--- src/rtl/muldiv_unit.sv ---
// Iterative HI/LO multiply/divide unit: 33-cycle shift-add multiply and restoring divide, plus MTHI/MTLO.
// Latency 33 cycles from acceptance to the done pulse; starts are ignored while busy.
module muldiv_unit (
  input  logic        clk,
  input  logic        rst_n,
  input  logic [2:0]  op,
  input  logic        start,
  input  logic [31:0] a,
  input  logic [31:0] b,
  output logic        busy,
  output logic        done,
  output logic [31:0] hi,
  output logic [31:0] lo
);

  localparam logic [2:0] OP_MULT  = 3'b001;
  localparam logic [2:0] OP_MULTU = 3'b010;
  localparam logic [2:0] OP_DIV   = 3'b011;
  localparam logic [2:0] OP_DIVU  = 3'b100;
  localparam logic [2:0] OP_MTHI  = 3'b101;
  localparam logic [2:0] OP_MTLO  = 3'b110;

  typedef enum logic [1:0] {IDLE, MUL, DIV, FIX} state_t;

  state_t      state;
  logic [4:0]  cnt;
  logic [63:0] acc;
  logic [31:0] opb;
  logic        is_div;
  logic        neg_lo;
  logic        neg_hi;

  logic        signed_op;
  logic        div_op;
  logic        b_zero;
  logic [31:0] mag_a;
  logic [31:0] mag_b;
  logic [32:0] mul_sum;
  logic [32:0] div_sh;
  logic [32:0] div_diff;
  logic [63:0] mul_res;
  logic [31:0] quo;
  logic [31:0] rem;

  // A zero divisor keeps a unsigned so hi ends up holding the raw dividend.
  always_comb begin
    signed_op = (op == OP_MULT) || (op == OP_DIV);
    div_op    = (op == OP_DIV) || (op == OP_DIVU);
    b_zero    = (b == 32'd0);
    mag_a     = (signed_op && a[31] && !(div_op && b_zero)) ? -a : a;
    mag_b     = (signed_op && b[31]) ? -b : b;
    mul_sum   = {1'b0, acc[63:32]} + {1'b0, (acc[0] ? opb : 32'd0)};
    div_sh    = acc[63:31];
    div_diff  = div_sh - {1'b0, opb};
    mul_res   = neg_lo ? -acc : acc;
    quo       = neg_lo ? -acc[31:0] : acc[31:0];
    rem       = neg_hi ? -acc[63:32] : acc[63:32];
  end

  always_ff @(posedge clk or negedge rst_n) begin
    if (!rst_n) begin
      state  <= IDLE;
      cnt    <= 5'd0;
      acc    <= 64'd0;
      opb    <= 32'd0;
      is_div <= 1'b0;
      neg_lo <= 1'b0;
      neg_hi <= 1'b0;
      busy   <= 1'b0;
      done   <= 1'b0;
      hi     <= 32'd0;
      lo     <= 32'd0;
    end else begin
      done <= 1'b0;
      case (state)
        IDLE: begin
          if (start) begin
            case (op)
              OP_MULT, OP_MULTU: begin
                acc    <= {32'd0, mag_b};
                opb    <= mag_a;
                is_div <= 1'b0;
                neg_lo <= signed_op && (a[31] ^ b[31]);
                neg_hi <= 1'b0;
                cnt    <= 5'd0;
                busy   <= 1'b1;
                state  <= MUL;
              end
              OP_DIV, OP_DIVU: begin
                acc    <= {32'd0, mag_a};
                opb    <= mag_b;
                is_div <= 1'b1;
                neg_lo <= signed_op && (a[31] ^ b[31]) && !b_zero;
                neg_hi <= signed_op && a[31] && !b_zero;
                cnt    <= 5'd0;
                busy   <= 1'b1;
                state  <= DIV;
              end
              OP_MTHI: hi <= a;
              OP_MTLO: lo <= a;
              default: ;
            endcase
          end
        end
        MUL: begin
          acc <= {mul_sum, acc[31:1]};
          cnt <= cnt + 5'd1;
          if (cnt == 5'd31) state <= FIX;
        end
        DIV: begin
          // Restoring step: keep the trial difference only when it did not borrow.
          if (!div_diff[32]) acc <= {div_diff[31:0], acc[30:0], 1'b1};
          else               acc <= {div_sh[31:0], acc[30:0], 1'b0};
          cnt <= cnt + 5'd1;
          if (cnt == 5'd31) state <= FIX;
        end
        FIX: begin
          if (is_div) begin
            hi <= rem;
            lo <= quo;
          end else begin
            hi <= mul_res[63:32];
            lo <= mul_res[31:0];
          end
          done  <= 1'b1;
          busy  <= 1'b0;
          cnt   <= 5'd0;
          state <= IDLE;
        end
        default: state <= IDLE;
      endcase
    end
  end

endmodule
--- config.mk ---
export PLATFORM = asap7
export DESIGN_NAME = muldiv_unit
export DESIGN_NICKNAME = d
export VERILOG_FILES = /design/src/rtl/muldiv_unit.sv
export SDC_FILE = /design/constraint.sdc
export NUM_CORES = 1
export LEC_CHECK = 0
export BUFFER_PORTS_ARGS = -buffer_cell BUFx4_ASAP7_75t_R
export CAP_MARGIN = 15
export CORE_MARGIN = 1.2
export CORE_UTILIZATION = 30
export CORNER = WC
export CTS_CLUSTER_SIZE = 25
export DETAILED_ROUTE_END_ITERATION = 10
export PLACE_DENSITY_LB_ADDON = 0.15
export SYNTH_ARGS = -nofsm -noshare
export SYNTH_HDL_FRONTEND = slang
export SYNTH_SLANG_ARGS = --single-unit
--- constraint.sdc ---
# times in ps, capacitances in fF
create_clock -name clk -period 2280 [get_ports clk]
set_input_delay 114 -clock clk [delete_from_list [all_inputs] [get_ports clk]]
set_output_delay 114 -clock clk [all_outputs]
set_load 2 [all_outputs]
# Yosys cells after proc, flatten, opt, wreduce, memory -nomap -nowiden
# Index checks and enable logic that the tools add are counted.
[classes]
add_sub_neg = 8
bitwise = 1
reduce_logical = 27
n_mux = 33
eq_ne = 16
[op_table]
columns = ["op", "count"]
rows = [
  ["$mux 32", 11],
  ["$mux 64", 3],
  ["$pmux 32 s2", 3],
  ["$pmux 64 s3", 1],
  ["$neg 32->32", 4],
  ["$pmux 64 s2", 1],
  ["$neg 64->64", 1],
  ["$add 32x32->33", 1],
  ["$sub 33x32->33", 1],
  ["$logic_not 32->1", 1],
  ["$reduce_and 3->1", 6],
  ["$pmux 5 s3", 1],
  ["$mux 5", 2],
  ["$eq 3x3->1 const B", 3],
  ["$pmux 1 s2", 4],
  ["$logic_and 1x1->1", 7],
  ["$eq 3x2->1 const B", 2],
  ["$ne 2x1->1 const B", 3],
  ["$pmux 2 s3", 1],
  ["$reduce_or 2->1", 3],
  ["$add 5x1->5 const B", 1],
  ["$eq 5x5->1 const B", 1],
  ["$eq 2x2->1 const B", 2],
  ["$mux 2", 2],
  ["14 further kinds", 20],
]
[word_totals]
in_bits = 70
wordCells = 96
register_bits = 172

# Depth between registers and ports, before layout
[depth]
ltp_word = 9
mapped_depth = 20
mapped_depth_nobuf = 14

# Least setup slack after synthesis
# OpenSTA, ideal clock, no wires.
[synth_path]
path_type = "register to register"
startpoint = "reg acc[0]"
endpoint = "reg acc[57]"
setup_ps = 39.5
path_slack_ps = 1245.5
arrival_ps = 995.0
required_time_ps = 2240.5
n_path_buf = 7
period_less_slack_ps = 1034.5
stages_incl_launch_ff = 21
path_cell_list = "DFFASRHQNx1 -> BUFx2 -> BUFx2 -> BUFx2 -> BUFx2 -> BUFx2 -> BUFx2 -> BUFx2 -> NOR2x1 -> FAx1 -> OA21x2 -> OA21x2 -> AOI21x1 -> MAJx2 -> AO221x1 -> AND2x2 -> AO221x1 -> AO222x2 -> XOR2x2 -> NAND2x1 -> AOI22x1"
[synth_between]
elab_chain_len = 3
[synth_rtl]
columns = ["item", "line_no", "text"]
rows = [
  ["from (decl)", "27", "logic [63:0] acc;"],
  ["from (signal assigned)", "80", "acc <= {32'd0, mag_b};"],
  ["from (signal assigned)", "90", "acc <= {32'd0, mag_a};"],
  ["from (signal assigned)", "106", "acc <= {mul_sum, acc[31:1]};"],
  ["$mux 32", "52", "mul_sum = {1'b0, acc[63:32]} + {1'b0, (acc[0] ? opb : 32'd0)};"],
  ["$add 32x32->33", "52", ""],
  ["$pmux 64 s3", "75", "case (state)"],
]
# Every way passes these cells.
# A chain may end at the register's enable or synchronous reset.

# Final worst setup path
[layout_path]
startpoint = "reg acc[35]"
endpoint = "reg acc[55]"
[layout_between]
elab_chain_len = 3
elab_cells_between_ends = 4
classes_between = "add/sub: 2; mux: 2"
[layout_rtl]
columns = ["item", "line_no", "text"]
rows = [
  ["$sub 33x32->33", "54", "div_diff = div_sh - {1'b0, opb};"],
  ["$mux 64", "112", "if (!div_diff[32]) acc <= {div_diff[31:0], acc[30:0], 1'b1};"],
  ["$pmux 64 s3 *", "75", ""],
]
# Every way passes the cells marked *; elsewhere a longest branch is shown, timed or not.

==> impl_metrics.toml <==
[sta]
setup-violations-final = 0
maxSlewViolCount = 0
final.setup_skew_ps = 10.4
hold_violations = 0
holdWs_ps = 21.5
rsz0062_at_grt = "false"
timing.final.crit_share_pct = 42.6
slew_headroom_pct = 13.7
tightest_slew_ps = 276
fmax_ghz = 1.03
post-route-min-period_ps = 971
tns_ps = 0

[cts]
clkSinkCount = 172
cts_buffers = 17
cts_max_path_buffers = 2
cts_tree = "built"
cts_root_buf = "BUFx8"
clk_pin_slew_ps = 21
htree_levels = 4
clk_latency_ps = 124
postCtsSetupBuffers = 0

[worst_setup_path]
start_kind = "register"
crit_chain = "INVx1 -> AO22x1 -> AO32x1 -> OAI21x1 -> AO21x1 -> AND2x2 -> OR5x1 -> BUFx2 -> NAND2x1 -> BUFx2 -> AND3x1 -> OA21x2 -> OA31x2"
path_common_cell = "BUFx2"
slowest_stage = "DFFASRHQNx1"
path_delay_family = "buffers and inverters"
path_max_fanout = 20
worstPathRequired_ps = 2366
worst-path-buf-inv = 3
cp.depth = 13
reg2reg_depth = 13
cp-end-kind = "register"
critPathArrivalTime_ps = 1057
slowest_delay_ps = 169
path_class = "register to register"

[floorplan]
start_util_pct = 30.5
dieArea_um2 = 1060
fp.dieW_um = 32.5
die_h_um = 32.5
io_pins = 136
core_area_um2 = 892
placementRows = 110

[logic_synthesis]
synth_top_area_cell = "DFFASRHQNx1"
syn_area_per_cell_um2 = 0.126
ys_ff_latch = 172
mappedNetlistArea_um2 = 272
synthCells = 2160
post-synth-top-area-fraction_pct = 24.0
ys_seq_area_share_pct = 24.0
synthTopCellsByCount = "XNOR2x2 (217), AO21x1 (182), BUFx2 (173)"
synthArstFlopShare_pct = 100
synth_ff_type = "DFFASRHQNx1"
synthTopCellsByArea = "DFFASRHQNx1 (24%), XNOR2x2 (13%), AO21x1 (5.9%), OA21x2 (5.8%), AOI21x1 (4.9%)"
yosys.cell_count.top_type = "XNOR2x2"
ys_warn_count = 1
synth_cell_type_count = 40

[global_routing]
gr-total-overflow = 0
gr-usage-all-layers_pct = 10.4
grt_max_degree = 69
first_global_vias = 19000
grt_pass1_wl_um = 12900

[run]
max_cap_violations = 0

[drt]
dr_wl_m4_um = 743
wirelength_um = 9280
first_iter_violations = 617
via_count = 22400
top_layer = "M5"
wirelength_m2_um = 3800
drt_pass1_iterations = 4
routed_via_density = 8.49
wl_per_cell_um = 3.52
ant_nets = 0
wl_m3_um = 4550
drc_errors = 0

[finish]
drive_above_1_share_pct = 42.5
nets = 2420
n_antenna_cell = 0
final_cell_count_no_fill = 2636
syn_to_final_growth_pct = 10.1

[power_and_ir_drop]
p_total_uw = 920
ir_worst_vdd_v = 0.000929
p_leak_uw = 3.09
powerDensity_nw_per_um2 = 3070

[placement]
placed_cells = 2604
portBuffers = 135
hpwl_um = 7100
place_congestion = 0.612

[min_path]
hold_class = "input port to asynchronous set/reset pin"

[outcome]
outcome = "complete, no violations"
per-layer routing:
metal | vias up | GRT usage [%]
M6 | 0 | 0
M1 | 7778 | -
M4 | 144 | 2.63
M2 | 13100 | 24.9
M5 | 0 | 1.89
M3 | 1307 | 20.9
M7 | - | 0
power by group:
| group | total (uW) | internal, uW | switching [uW] |
|---|---|---|---|
| clock network | 82.2 | 48.9 | 33.2 |
| registers | 186 | 121 | 64.4 |
| logic | 652 | 348 | 301 |
worst paths after layout:
check,start,endpoint,slack [ps]
max in group asynchronous,rst_n,hi[16],1899
hold / removal,rst_n,acc[10],22
setup reg to reg,acc[35],acc[55],1309
setup / recovery,acc[35],acc[55],1309
hold reg to reg,cnt[4],cnt[4],83
min in group clk,a[28],opb[28],57
flip-flops by register name, summed over array words and instances, names as in the netlist:
register / flops
acc: 64
opb: 32
hi: 32
neg_hi: 1
is_div: 1
cnt: 5
done: 1
busy: 1
lo: 32
state: 2
neg_lo: 1
repair_timing:
item | CTS | global route
hold buffers | 1 | 0
hold endpoints to repair | 5 | 0
resized for setup | 0 | 0
metrics by stage:
step / cell area, um2 / setup slack (ps) / util [%]
final: 299 / 1309 / 33.5
after global routing: 299 / 1287 / 33.5
after CTS: 299 / 1321 / 33.5
after detailed placement: 291 / 1331 / 32.7
after global placement: 291 / 1329 / 32.7
after floorplan: 279 / 1245 / -
area by class of cell:
class	instances	area [um2]
fill	4372	593
clock inverter	8	1.46
clock buffer	23	6.44
tie	172	7.52
inverter	148	6.52
tap	276	8.05
multi-input combinational	1664	187
sequential	172	65.2
timing repair buffer	173	16.8
logic make-up after synthesis:
group                      after synthesis  synth area share (%)
DFF                                    172                  24.0
other                                    1                0.0161
xor gates and xnor gates               258                  15.2
adders and majority gates               44                  2.18
and+or+nand+nor                        634                  21.2
AOI/OAI and AO/OA                      728                  30.3
buffers and inverters                  323                  7.09
layout by cell type, fill, tap and decap left out, types with 31 or more instances in the layout:
| cell | count |
|---|---|
| XNOR2x2 | 217 |
| AND3x1 | 73 |
| OR3x1 | 59 |
| AO22x1 | 37 |
| AND4x1 | 39 |
| MAJx2 | 42 |
| AND2x2 | 141 |
| AOI22x1 | 31 |
| NAND2x1 | 130 |
| OA211x2 | 93 |
| OR2x2 | 77 |
| AO21x1 | 182 |
| INVx1 | 147 |
| NOR2x1 | 65 |
| BUFx4 | 134 |
| XOR2x2 | 40 |
| OA21x2 | 155 |
| AOI21x1 | 115 |
| BUFx2 | 31 |
| DFFASRHQNx1 | 172 |
| TIEHIx1 | 172 |
(Power assumes the default switching activity.)
